===== src/rtl/rf_wb_arbiter_pkg.sv =====
// Shared register-file constants and writeback payload type.
//   REG_AW   : register-index width
//   DATA_W   : register data width
//   NUM_REGS : number of architectural registers
package rf_wb_arbiter_pkg;

    localparam int unsigned REG_AW   = 5;
    localparam int unsigned DATA_W   = 32;
    localparam int unsigned NUM_REGS = 32;

    // Payload of one accepted writeback request.
    typedef struct packed {
        logic [REG_AW-1:0] idx;
        logic [DATA_W-1:0] data;
    } wb_req_t;

endpackage


===== src/rtl/rf_scoreboard.sv =====
// Register scoreboard: one busy bit per register, set on reservation,
// cleared by the register-file write, and a source-operand stall lookup.
//   clk, rst            : clock, async active-high reset
//   rsv_valid, rsv_reg  : reserve a destination register
//   clr_valid, clr_reg  : register-file write completing this cycle
//   read1, read2        : source registers of the issuing instruction
//   busy                : outstanding-write bitmap
//   stall               : a source register is busy (combinational)
module rf_scoreboard
    import rf_wb_arbiter_pkg::*;
#(
    parameter bit ZERO_PROTECT = 1'b1
) (
    input  logic                clk,
    input  logic                rst,
    input  logic                rsv_valid,
    input  logic [REG_AW-1:0]   rsv_reg,
    input  logic                clr_valid,
    input  logic [REG_AW-1:0]   clr_reg,
    input  logic [REG_AW-1:0]   read1,
    input  logic [REG_AW-1:0]   read2,
    output logic [NUM_REGS-1:0] busy,
    output logic                stall
);

    logic [NUM_REGS-1:0] busy_q;
    logic [NUM_REGS-1:0] busy_d;
    logic [NUM_REGS-1:0] set_mask;
    logic [NUM_REGS-1:0] clr_mask;

    // Set is applied after clear so a same-edge reservation wins.
    always_comb begin
        set_mask = '0;
        clr_mask = '0;
        if (rsv_valid && !(ZERO_PROTECT && (rsv_reg == '0))) begin
            set_mask[rsv_reg] = 1'b1;
        end
        if (clr_valid) begin
            clr_mask[clr_reg] = 1'b1;
        end
        busy_d = (busy_q & ~clr_mask) | set_mask;
    end

    always_ff @(posedge clk or posedge rst) begin
        if (rst) begin
            busy_q <= '0;
        end else begin
            busy_q <= busy_d;
        end
    end

    assign busy  = busy_q;
    assign stall = busy_q[read1] | busy_q[read2];

endmodule


===== src/rtl/rf_wb_arbiter.sv =====
// Two-requester register-file writeback arbiter (ALU = req 0, load = req 1)
// with a round-robin priority pointer, a registered write port and a
// register scoreboard for issue-stage hazard detection.
//   clk, rst                 : clock, async active-high reset
//   v0/reg0/data0 -> rdy0    : ALU writeback request / accept (comb)
//   v1/reg1/data1 -> rdy1    : load writeback request / accept (comb)
//   write/writereg/writedata : registered register-file write port
//   rsv_valid/rsv_reg        : destination reservation from issue
//   read1/read2 -> stall     : source hazard check (comb)
//   busy                     : outstanding-write bitmap
module rf_wb_arbiter
    import rf_wb_arbiter_pkg::*;
#(
    parameter bit ZERO_PROTECT = 1'b1
) (
    input  logic                clk,
    input  logic                rst,
    input  logic                v0,
    input  logic [REG_AW-1:0]   reg0,
    input  logic [DATA_W-1:0]   data0,
    output logic                rdy0,
    input  logic                v1,
    input  logic [REG_AW-1:0]   reg1,
    input  logic [DATA_W-1:0]   data1,
    output logic                rdy1,
    output logic                write,
    output logic [REG_AW-1:0]   writereg,
    output logic [DATA_W-1:0]   writedata,
    input  logic                rsv_valid,
    input  logic [REG_AW-1:0]   rsv_reg,
    input  logic [REG_AW-1:0]   read1,
    input  logic [REG_AW-1:0]   read2,
    output logic                stall,
    output logic [NUM_REGS-1:0] busy
);

    logic              ptr_q, ptr_d;
    logic              write_q, write_d;
    logic [REG_AW-1:0] writereg_q, writereg_d;
    logic [DATA_W-1:0] writedata_q, writedata_d;
    wb_req_t           acc;

    // Grant, pointer update and write-port next state.
    always_comb begin
        rdy0        = 1'b0;
        rdy1        = 1'b0;
        ptr_d       = ptr_q;
        write_d     = 1'b0;
        writereg_d  = writereg_q;
        writedata_d = writedata_q;

        if (!rst) begin
            if (v0 && v1) begin
                rdy0  = ~ptr_q;
                rdy1  = ptr_q;
                // Loser of a contended grant gets priority next time.
                ptr_d = ~ptr_q;
            end else begin
                rdy0 = v0;
                rdy1 = v1;
            end
        end

        acc = rdy1 ? wb_req_t'{idx: reg1, data: data1}
                   : wb_req_t'{idx: reg0, data: data0};

        // Writes to register 0 complete the handshake but are dropped.
        if ((rdy0 || rdy1) && !(ZERO_PROTECT && (acc.idx == '0))) begin
            write_d     = 1'b1;
            writereg_d  = acc.idx;
            writedata_d = acc.data;
        end
    end

    always_ff @(posedge clk or posedge rst) begin
        if (rst) begin
            ptr_q       <= 1'b0;
            write_q     <= 1'b0;
            writereg_q  <= '0;
            writedata_q <= '0;
        end else begin
            ptr_q       <= ptr_d;
            write_q     <= write_d;
            writereg_q  <= writereg_d;
            writedata_q <= writedata_d;
        end
    end

    assign write     = write_q;
    assign writereg  = writereg_q;
    assign writedata = writedata_q;

    // Busy bits clear on the edge the register file captures the write.
    rf_scoreboard #(
        .ZERO_PROTECT (ZERO_PROTECT)
    ) u_scoreboard (
        .clk       (clk),
        .rst       (rst),
        .rsv_valid (rsv_valid),
        .rsv_reg   (rsv_reg),
        .clr_valid (write_q),
        .clr_reg   (writereg_q),
        .read1     (read1),
        .read2     (read2),
        .busy      (busy),
        .stall     (stall)
    );

endmodule


===== config.mk =====
export PLATFORM = asap7
export DESIGN_NAME = rf_wb_arbiter
export DESIGN_NICKNAME = d
export VERILOG_FILES = /design/src/rtl/rf_wb_arbiter_pkg.sv /design/src/rtl/rf_scoreboard.sv /design/src/rtl/rf_wb_arbiter.sv
export SDC_FILE = /design/constraint.sdc
export NUM_CORES = 1
export LEC_CHECK = 0
export ABC_AREA = 1
export BUFFER_PORTS_ARGS = -buffer_cell BUFx2_ASAP7_75t_R
export CAP_MARGIN = 20
export CORE_UTILIZATION = 50
export CORNER = TC
export DETAILED_ROUTE_END_ITERATION = 10
export PLACE_DENSITY = 0.78
export SLEW_MARGIN = 10
export SYNTH_ARGS = -nofsm -noshare
export SYNTH_HDL_FRONTEND = slang
export SYNTH_SLANG_ARGS = --single-unit

===== constraint.sdc =====
# times in ps, capacitances in fF
create_clock -name clk -period 1093 [get_ports clk]
set_input_delay 218.6 -clock clk [delete_from_list [all_inputs] [get_ports clk]]
set_output_delay 218.6 -clock clk [all_outputs]
set_load 2 [all_outputs]

==> results of run 1 <==
## layout make-up
cell class	instances	area (µm²)
clock buffers	14	1.41
clock inverters	2	0.175
fillers	830	52.5
inverters	112	4.93
multi-input cells	411	39.7
flip-flops and latches	71	26.9
well taps	88	2.57
tie cells	71	3.11
repair buffers	170	12.5
## state kept, by name, summed over array words and instances, names as in the netlist
| signal | flops |
|---|---|
| u_scoreboard.busy | 32 |
| writereg | 5 |
| writedata | 32 |
| ptr_q | 1 |
| write | 1 |
## metal layers
layer	wire length, µm	track usage	vias to the layer above
M2	573	0.223	3198
M7	0	0	-
M1	-	-	2358
M4	234	0.0475	82
M5	79	0.0345	0
M6	0	0	0
M3	859	0.225	453
## critical path, cell delays in order
cell and delay, ps:
BUFx2 36, INVx1 92, OA21x2 47, OAI21x1 12, NAND2x1 18, AOI21x1 13, NAND2x1 13, NAND2x1 11
NAND2x1 13, BUFx2 22
## cells by family after synthesis
kind of cell    count (synthesis)  share of synthesized area
compound gates                183                      0.258
xor+xnor                        1                    0.00217
flops                          71                      0.364
buf+inv                       141                     0.0993
other cells                     1                   0.000591
simple gates                  227                      0.277
## metrics by stage
| step | hold slack, ps | instances | utilization |
|---|---|---|---|
| 6_report | 70.0 | 939 | 0.635 |
| 5_1_grt | 75.2 | 939 | 0.635 |
| 4_1_cts | 72.3 | 939 | 0.635 |
| 3_5_place_dp | 72.5 | 923 | 0.624 |
| 3_3_place_gp | 72.3 | 923 | 0.624 |
| 2_1_floorplan | 61.7 | 694 | - |
## cells in the mapped netlist, drive strengths merged, types with 5 or more instances
| cell type | number | area share |
|---|---|---|
| AO21 | 75 | 0.089 |
| OAI21 | 42 | 0.066 |
| BUF | 29 | 0.033 |
| NAND3 | 5 | 0.011 |
| DFFASRHQN | 71 | 0.36 |
| NOR2 | 33 | 0.040 |
| NAND2 | 129 | 0.15 |
| OA21 | 35 | 0.048 |
| AND3 | 55 | 0.065 |
| AOI21 | 24 | 0.038 |
| INV | 112 | 0.067 |
| AOI211 | 7 | 0.017 |
## report_power, final
group | internal (mW) | switching [mW]
registers | 0.0958 | 0.0170
clock network | 0.0231 | 0.0267
logic | 0.0688 | 0.0882
## final timing paths
check                                     startpoint              endpoint  slack, ps  cells after the start
worst max-delay path                        read1[0]                 stall        373                     10
worst min-delay path            u_scoreboard.busy[0]  u_scoreboard.busy[0]         70                      1
worst max register to register                 ptr_q         writedata[22]        684                      9
worst min register to register  u_scoreboard.busy[0]  u_scoreboard.busy[0]         70                      1
max in group asynchronous                        rst  u_scoreboard.busy[0]        821                      3
min in group asynchronous                        rst                 ptr_q        221                      3
==> results.txt, run 1 <==
Inserted Diodes = 0
drt pass-1 iters = 3
Clock Latency Late Sink = 63 ps
CTS Buffer Depth = 2
CTS Buf Count = 9
asr flop ratio synth = 1.00
DRT Wirelength = 1.75 mm
I/O pins = 167
CP Max Fanout = 19
setup TNS = 0 ps
Placement Cell Area = 89.7 µm²
post-CTS resize count = 0
synthesized flop and latch total = 71
Max H-tree Level = 3
Netlist Area Pre-Place = 74.0 µm²
Setup-failing EPs final = 0
drt initial violations = 107
pre-CTS setup slack = 379 ps
Core Region = 144 µm²
# hold bufs at CTS = 0
Leak Pwr = 56.9 nW
via/cell ratio = 6.49
worst relative slew slack = 0.290
critical path class = input port to output port
Die X = 14.2 µm
CTS tree = built
Buffers on Ports = 166
CTS root buf = BUFx4
Final Hold Viols = 0
Fin Clk Skew = 3.84 ps
most common cell after layout, fill and taps aside = BUFx2
CP startpoint kind = input port
Slew @ Worst Pin = 227 ps
register area share after synthesis = 0.364
Setup Buffers After CTS = 0
MaxCap Viol Count = 0
Tightest Hold Check Type = register to register
HPWL Detailed = 1.42 mm
largest net degree at the start of global routing = 74
grt ovf = 0
per-cell routed wire length = 1.86 µm
Top FF cell, synth = DFFASRHQNx1
# rows = 44
Detail Route Antenna Nets = 0
final worst path period need = 720 ps
Vias = 6091
Synth Warn # = 1
clk sinks = 71
Initial Utilization = 0.515
crit path capture type = output port
FMAX = 1390 MHz
crit path DAT = 501 ps
VDD IR-drop max = 0.000940 V
first-pass GRT wire length = 2.76 mm
final max-slew violation count = 0
final total power = 0.320 mW
RePlAce Congestion = 0.596
most frequent cells in the layout = BUFx2 (170), NAND2x1 (127), INVx1 (110)
vias in the first global route = 5875
Synth cell types = 23
Remaining DRCs = 0
P&R area growth vs syn = 23.3%
Layout Nets = 940
Die Ht = 14.2 µm
GRT Resource Usage Total = 0.109
Mapped Avg Cell Area = 0.119 µm²
Worst EP required = 874 ps
share of cells above drive strength 1 = 0.270
synthesized instance count = 624
die area = 201 µm²
outcome = finished, final reports clean
setup ws final = 373 ps
Final Instance Area = 91.2 µm²
clock transition at the registers of the reported paths = 23 ps
Final period util = 0.658
RSZ-0062 raised after global routing = false
pwr/cell area = 3500 nW/µm²
No activity file was read; power rests on OpenSTA's default activity.
==> inputs of run 2 (changes only) <==
Clock period 1093 ps to 720 ps, I/O delays scaled along.
==> run 2 against run 1 <==
Net effect: count of clock-buffer cells in the layout is 3 lower; critical path type unchanged; largest power group unchanged; via count is 0.64% higher; clock power is 66% higher; non-clock buffer count is 1 higher; critical path depth stayed put; flip-flop and latch count stayed put; worst setup slack worse by 220 ps.
==> results.txt, run 2 (same netlist as run 1, synthesis figures left out) <==
outcome = finished, final reports clean
post-CTS resize count = 0 (unchanged)
setup ws final = 152 ps (-222 ps)
worst relative slew slack = 0.228 (-0.0622)
via/cell ratio = 6.52 (+0.53%)
# hold bufs at CTS = 0 (unchanged)
first-pass GRT wire length = 2.81 mm (+1.8%)
Buffers on Ports = 166 (unchanged)
RSZ-0062 raised after global routing = false
Core Region = 144 µm² (unchanged)
Slowest cell on crit path = INVx1
share of cells above drive strength 1 = 0.271 (+0.000856)
Initial Utilization = 0.515 (unchanged)
CTS Buf Count = 9 (unchanged)
largest net degree at the start of global routing = 72 (-2.7%)
Final Hold Viols = 0 (unchanged)
grt ovf = 0 (unchanged)
drt initial violations = 113 (+5.6%)
vias in the first global route = 5857 (-0.31%)
Detail Route Antenna Nets = 0 (unchanged)
Core Util, Final = 0.638 (+0.00274)
crit path DAT = 424 ps (-77 ps)
wl on M2 = 591 µm (+3.1%)
final worst path period need = 568 ps
cell repeated most along the worst path = NAND2x1
CTS tree = built
GRT Resource Usage Total = 0.110 (+0.00136)
Tightest Hold Check Type = register to register
Cell Chain, Critical Path = BUFx2 > INVx1 > OA21x2 > OAI21x1 > NAND2x1 > AOI21x1 > NAND2x1 > NAND2x1 > NAND2x1 > BUFx2
M3 wire length = 880 µm (+2.4%)
Remaining DRCs = 0 (unchanged)
Clock Latency Late Sink = 64 ps (about the same)
Vias = 6130 (+0.64%)
Fin Clk Skew = 4.28 ps (+0.447 ps)
Die X = 14.2 µm (unchanged)
clock transition at the registers of the reported paths = 26 ps (+3 ps)
Final period util = 0.789
DR WL M4 = 231 µm (-1.3%)
per-cell routed wire length = 1.89 µm (+1.8%)
Die Ht = 14.2 µm (unchanged)
critical path class = input port to output port
MaxCap Viol Count = 0 (unchanged)
uppermost layer routed = M5
clk sinks = 71 (unchanged)
Layout fillers = 824 (-0.72%)
Setup Buffers After CTS = 0 (unchanged)
HPWL Detailed = 1.46 mm (+2.9%)
setup TNS = 0 ps (unchanged)
Layout Nets = 941 (+0.11%)
CTS Buffer Depth = 2 (unchanged)
crit path capture type = output port
RePlAce Congestion = 0.609 (+2.2%)
I/O pins = 167 (unchanged)
CP Max Fanout = 19 (unchanged)
VDD IR-drop max = 0.00177 V (+89%)
CP startpoint kind = input port
Leak Pwr = 57.6 nW (+1.2%)
CTS root buf = BUFx4
FMAX = 1760 MHz
# rows = 44 (unchanged)
P&R area growth vs syn = 23.8%
most frequent cells in the layout = BUFx2 (166), NAND2x1 (127), INVx1 (110)
pre-CTS setup slack = 156 ps (-223 ps)
final max-slew violation count = 0 (unchanged)
drt pass-1 iters = 3 (unchanged)
Worst EP required = 576 ps (-298 ps)
most common cell after layout, fill and taps aside = BUFx2
die area = 201 µm² (unchanged)
pwr/cell area = 5380 nW/µm² (+54%)
Slew @ Worst Pin = 247 ps (+19.9 ps)
Setup-failing EPs final = 0 (unchanged)
Inserted Diodes = 0 (unchanged)
Max H-tree Level = 3 (unchanged)
Critical Path Max Stage Delay = 90 ps (-2 ps)
DRT Wirelength = 1.78 mm (+1.9%)
## run 2: changes by cell type in the layout (fill, tap and decap cells not counted), sizes merged
cell	previous run	this run
INV	114	117
BUF	184	182
## run 2: area by class of cell
| class | count | area (µm²) | area share |
|---|---|---|---|
| Clock inverter | 5 | 0.481 | 0.00525 |
| Tie cell | 71 | 3.11 | 0.0339 |
| Tap cell | 88 | 2.57 | 0.0280 |
| Inverter | 112 | 4.93 | 0.0538 |
| Timing Repair Buffer | 171 | 12.7 | 0.138 |
| Sequential cell | 71 | 26.9 | 0.294 |
| Multi-Input combinational cell | 411 | 39.7 | 0.433 |
| Clock buffer | 11 | 1.30 | 0.0142 |
## run 2: stage by stage
step                instance area (µm²)  cells  total power, mW  hold WS (ps)
detailed placement                 89.9    924            0.414          70.8
floorplan                          77.1    694            0.347          61.7
global placement                   89.9    924            0.411          71.5
CTS                                91.6    940            0.495          70.0
global route                       91.6    940            0.511          73.0
finish                             91.6    940            0.493          71.6
## run 2: per-layer routing
layer,track usage,up-vias
M1,-,2360
M6,0,0
M3,0.225,446
M4,0.0473,90
M2,0.232,3234
M7,0,-
M5,0.0313,0
## run 2: where the power goes
part	internal, mW	leakage [nW]	switching [mW]
sequential	0.145	12.3	0.0261
combinational	0.105	43.1	0.134
clock	0.0368	2.21	0.0459
## run 2: worst paths after layout
path	startpoint	to	slack, ps	cells past startpoint
worst max-delay path	read1[0]	stall	152	10
worst min-delay path	u_scoreboard.busy[0]	u_scoreboard.busy[0]	72	1
worst max register to register	ptr_q	writedata[22]	331	9
worst min register to register	u_scoreboard.busy[0]	u_scoreboard.busy[0]	72	1
max in group asynchronous	rst	u_scoreboard.busy[20]	509	3
min in group asynchronous	rst	writedata[4]	138	3
## run 2: worst max-delay path: cells and delay by family
family | cells | cell delay (ps)
AO/OA/AOI/OAI | 3 | 73
buffers and inverters | 3 | 147
AND/OR/NAND/NOR | 4 | 55
==> inputs of run 3 (changes only) <==
Settings changed: ABC_AREA 1 to 0, CORE_UTILIZATION 50 to 48, PLACE_DENSITY 0.78 to 0.79.
Clock period 720 ps to 520 ps, I/O delays scaled along.
==> run 3 against run 2 <==
Net effect: sequential share of layout area increased by 3.1 points; clock skew decreased by 0.86 ps; count of clock-buffer cells in the layout increased by 3; sequential power up 54%; worst setup slack got worse by 91 ps; utilization fell by 2.5 points; flip-flop and latch count unchanged; critical path type unchanged; non-clock buffer count is 2 lower; critical endpoint unchanged; register-to-register slack worse by 170 ps.
==> results.txt, run 3 <==
post-CTS resize count = 0 (unchanged)
Flop pwr share = 0.416 (+0.068)
Comb pwr share = 0.437 (-0.048)
Final Non-Filler Cells = 843 (-10%)
final worst path period need = 460 ps
HPWL Detailed = 1.23 mm (-15%)
largest cells by area after synthesis = DFFASRHQNx1 (41%), OA211x2 (12%), NAND2x1 (9.1%)
Clock Latency Late Sink = 62 ps (-2 ps)
crit path DAT = 356 ps (-69 ps)
synthesized flop and latch total = 71 (unchanged)
setup TNS = 0 ps (unchanged)
FMAX = 2180 MHz
Final period util = 0.884
most common cell after layout, fill and taps aside = BUFx2
Critical Path Max Stage Delay = 61 ps (-29 ps)
CP Max Fanout = 32 (+13)
CTS root buf = BUFx4
Post-Place Cells = 828 (-10%)
CP startpoint kind = input port
RSZ-0062 raised after global routing = false
register area share after synthesis = 0.407 (+0.0435)
CTS Buffer Depth = 2 (unchanged)
Slew @ Worst Pin = 206 ps (-41.1 ps)
worst relative slew slack = 0.356 (+0.128)
Core Util, Final = 0.613 (-0.0250)
I/O pins = 167 (unchanged)
critical path class = input port to output port
CTS Buf Count = 9 (unchanged)
vias in the first global route = 5037 (-14%)
Slowest cell on crit path = BUFx2
Max H-tree Level = 3 (unchanged)
top-area cell type share of the netlist area = 0.407 (+0.0435)
grt ovf = 0 (unchanged)
Inserted Diodes = 0 (unchanged)
Sw Ratio = 0.385 (-0.0333)
outcome = finished, final reports clean
Fin Clk Skew = 3.42 ps (-0.865 ps)
most frequent cell after synthesis = INVx1
share of cells above drive strength 1 = 0.346 (+0.0750)
VDD IR-drop max = 0.00244 V (+37%)
Final Hold Viols = 0 (unchanged)
FF-to-FF setup slack = 158 ps (-173 ps)
CTS tree = built
crit path capture type = output port
Netlist Area Pre-Place = 66.1 µm² (-11%)
asr flop ratio synth = 1.00 (unchanged)
# rows = 43 (-2.3%)
drt initial violations = 138 (+22%)
Initial Utilization = 0.488 (-0.0269)
DRT Wirelength = 1.50 mm (-16%)
Leak Pwr = 55.5 nW (-3.7%)
clk sinks = 71 (unchanged)
via/cell ratio = 6.48 (-0.57%)
Detail Route Antenna Nets = 0 (unchanged)
MaxCap Viol Count = 0 (unchanged)
Buffers on Ports = 166 (unchanged)
Clock power frac = 0.147 (-0.021)
most frequent cells in the layout = BUFx2 (171), INVx1 (121), DFFASRHQNx1 (71), TIEHIx1 (71), NAND2x1 (69)
Tightest Hold Check Type = input port to async pin
Post-synth top cells = INVx1 (122), DFFASRHQNx1 (71), NAND2x1 (69)
Switch Pwr = 0.245 mW (+19%)
largest net degree at the start of global routing = 71 (-1.4%)
Core Region = 135 µm² (-5.8%)
Synth cell types = 25 (+8.7%)
first-pass GRT wire length = 2.43 mm (-14%)
Remaining DRCs = 0 (unchanged)
Hold Slack = 41.6 ps (-30.0 ps)
Die X = 13.7 µm (-3.0%)
Mapped Avg Cell Area = 0.124 µm² (+5.0%)
GRT Resource Usage Total = 0.0976 (-0.0123)
P&R area growth vs syn = 25.5%
# hold bufs at CTS = 0 (unchanged)
Synth area leader = DFFASRHQNx1
pwr/cell area = 7660 nW/µm² (+42%)
Die Ht = 13.7 µm (-3.0%)
RePlAce Congestion = 0.581 (-4.6%)
Vias = 5466 (-11%)
Synth Warn # = 1 (unchanged)
Bufs and invs on worst path = 2 (-1)
Top FF cell, synth = DFFASRHQNx1
Layout Nets = 847 (-10%)
Worst EP required = 416 ps (-160 ps)
family with the most delay on the worst path = simple AND/OR/NAND/NOR gates
Cell Chain, Critical Path = BUFx2 > NAND2x1 > OA211x2 > OR3x1 > AND3x1 > OR3x1 > AO22x1 > BUFx2
synthesized instance count = 531 (-15%)
Setup-failing EPs final = 0 (unchanged)
per-cell routed wire length = 1.77 µm (-6.2%)
drt pass-1 iters = 3 (unchanged)
die area = 189 µm² (-6.0%)
internal power = 0.391 mW (+36%)
Setup Buffers After CTS = 0 (unchanged)
final max-slew violation count = 0 (unchanged)
clock transition at the registers of the reported paths = 21 ps (-5 ps)
[run 3: cell types whose count changed after synthesis, sizes merged, moves of 5 or more]
cell,change
OR3,+28
NAND2,-60
OAI21,-18
OA21,-32
NOR2,-33
AO21,-36
AND3,-33
AOI21,+20
NAND3,-5
OA211,+68
INV,+12
AOI211,-7
[run 3: cell families (layout without fill, tap and decap cells)]
| family | after synthesis | after routing | share of synthesized area |
|---|---|---|---|
| other | 1 | 71 | 0.000662 |
| buffers and inverters | 152 | 308 | 0.121 |
| XOR/XNOR | 1 | 1 | 0.00243 |
| AND/OR/NAND/NOR | 126 | 126 | 0.169 |
| flip-flops | 71 | 71 | 0.407 |
| AO/OA/AOI/OAI | 180 | 180 | 0.300 |
[run 3: cell type report]
class,count,area (µm²)
clock buffers,14,1.28
inverters,124,5.51
flip-flops and latches,71,26.9
clock inverters,1,0.0729
tie cells,71,3.11
repair buffers,169,12.4
well taps,86,2.51
multi-input cells,307,31.2
fillers,749,52.4
[run 3: through the flow]
step / power, mW / instance area, µm² / worst slack, ps
after global routing: 0.661 / 83.0 / 55.2
after floorplan: 0.460 / 69.2 / 104
after global placement: 0.542 / 81.6 / 67.6
after CTS: 0.638 / 83.0 / 63.4
after detailed placement: 0.548 / 81.6 / 64.2
final: 0.636 / 83.0 / 60.5
[run 3: worst paths after layout]
check,startpoint,to,cells past startpoint
max reg2reg,ptr_q,writereg[2],8
max in group asynchronous,rst,writedata[1],3
min reg2reg,u_scoreboard.busy[0],u_scoreboard.busy[0],1
min,rst,writedata[12],2
max,read1[0],stall,8
min in group clk,u_scoreboard.busy[0],u_scoreboard.busy[0],1
[run 3: layer usage]
layer / wire length, µm / GRT usage / vias to the layer above
M1: - / - / 2124
M2: 522 / 0.210 / 2851
M3: 696 / 0.185 / 431
M4: 229 / 0.0606 / 60
M5: 47 / 0.0256 / 0
M6: 0 / 0 / 0
M7: 0 / 0 / -
[run 3: power groups by stage]
stage / clock, mW / sequential (mW) / combinational (mW)
5_1_grt: 0.0999 / 0.268 / 0.293
2_1_floorplan: 0 / 0.260 / 0.200
3_5_place_dp: 0 / 0.269 / 0.279
4_1_cts: 0.0942 / 0.265 / 0.279
6_report: 0.0932 / 0.264 / 0.278
3_3_place_gp: 0 / 0.268 / 0.275
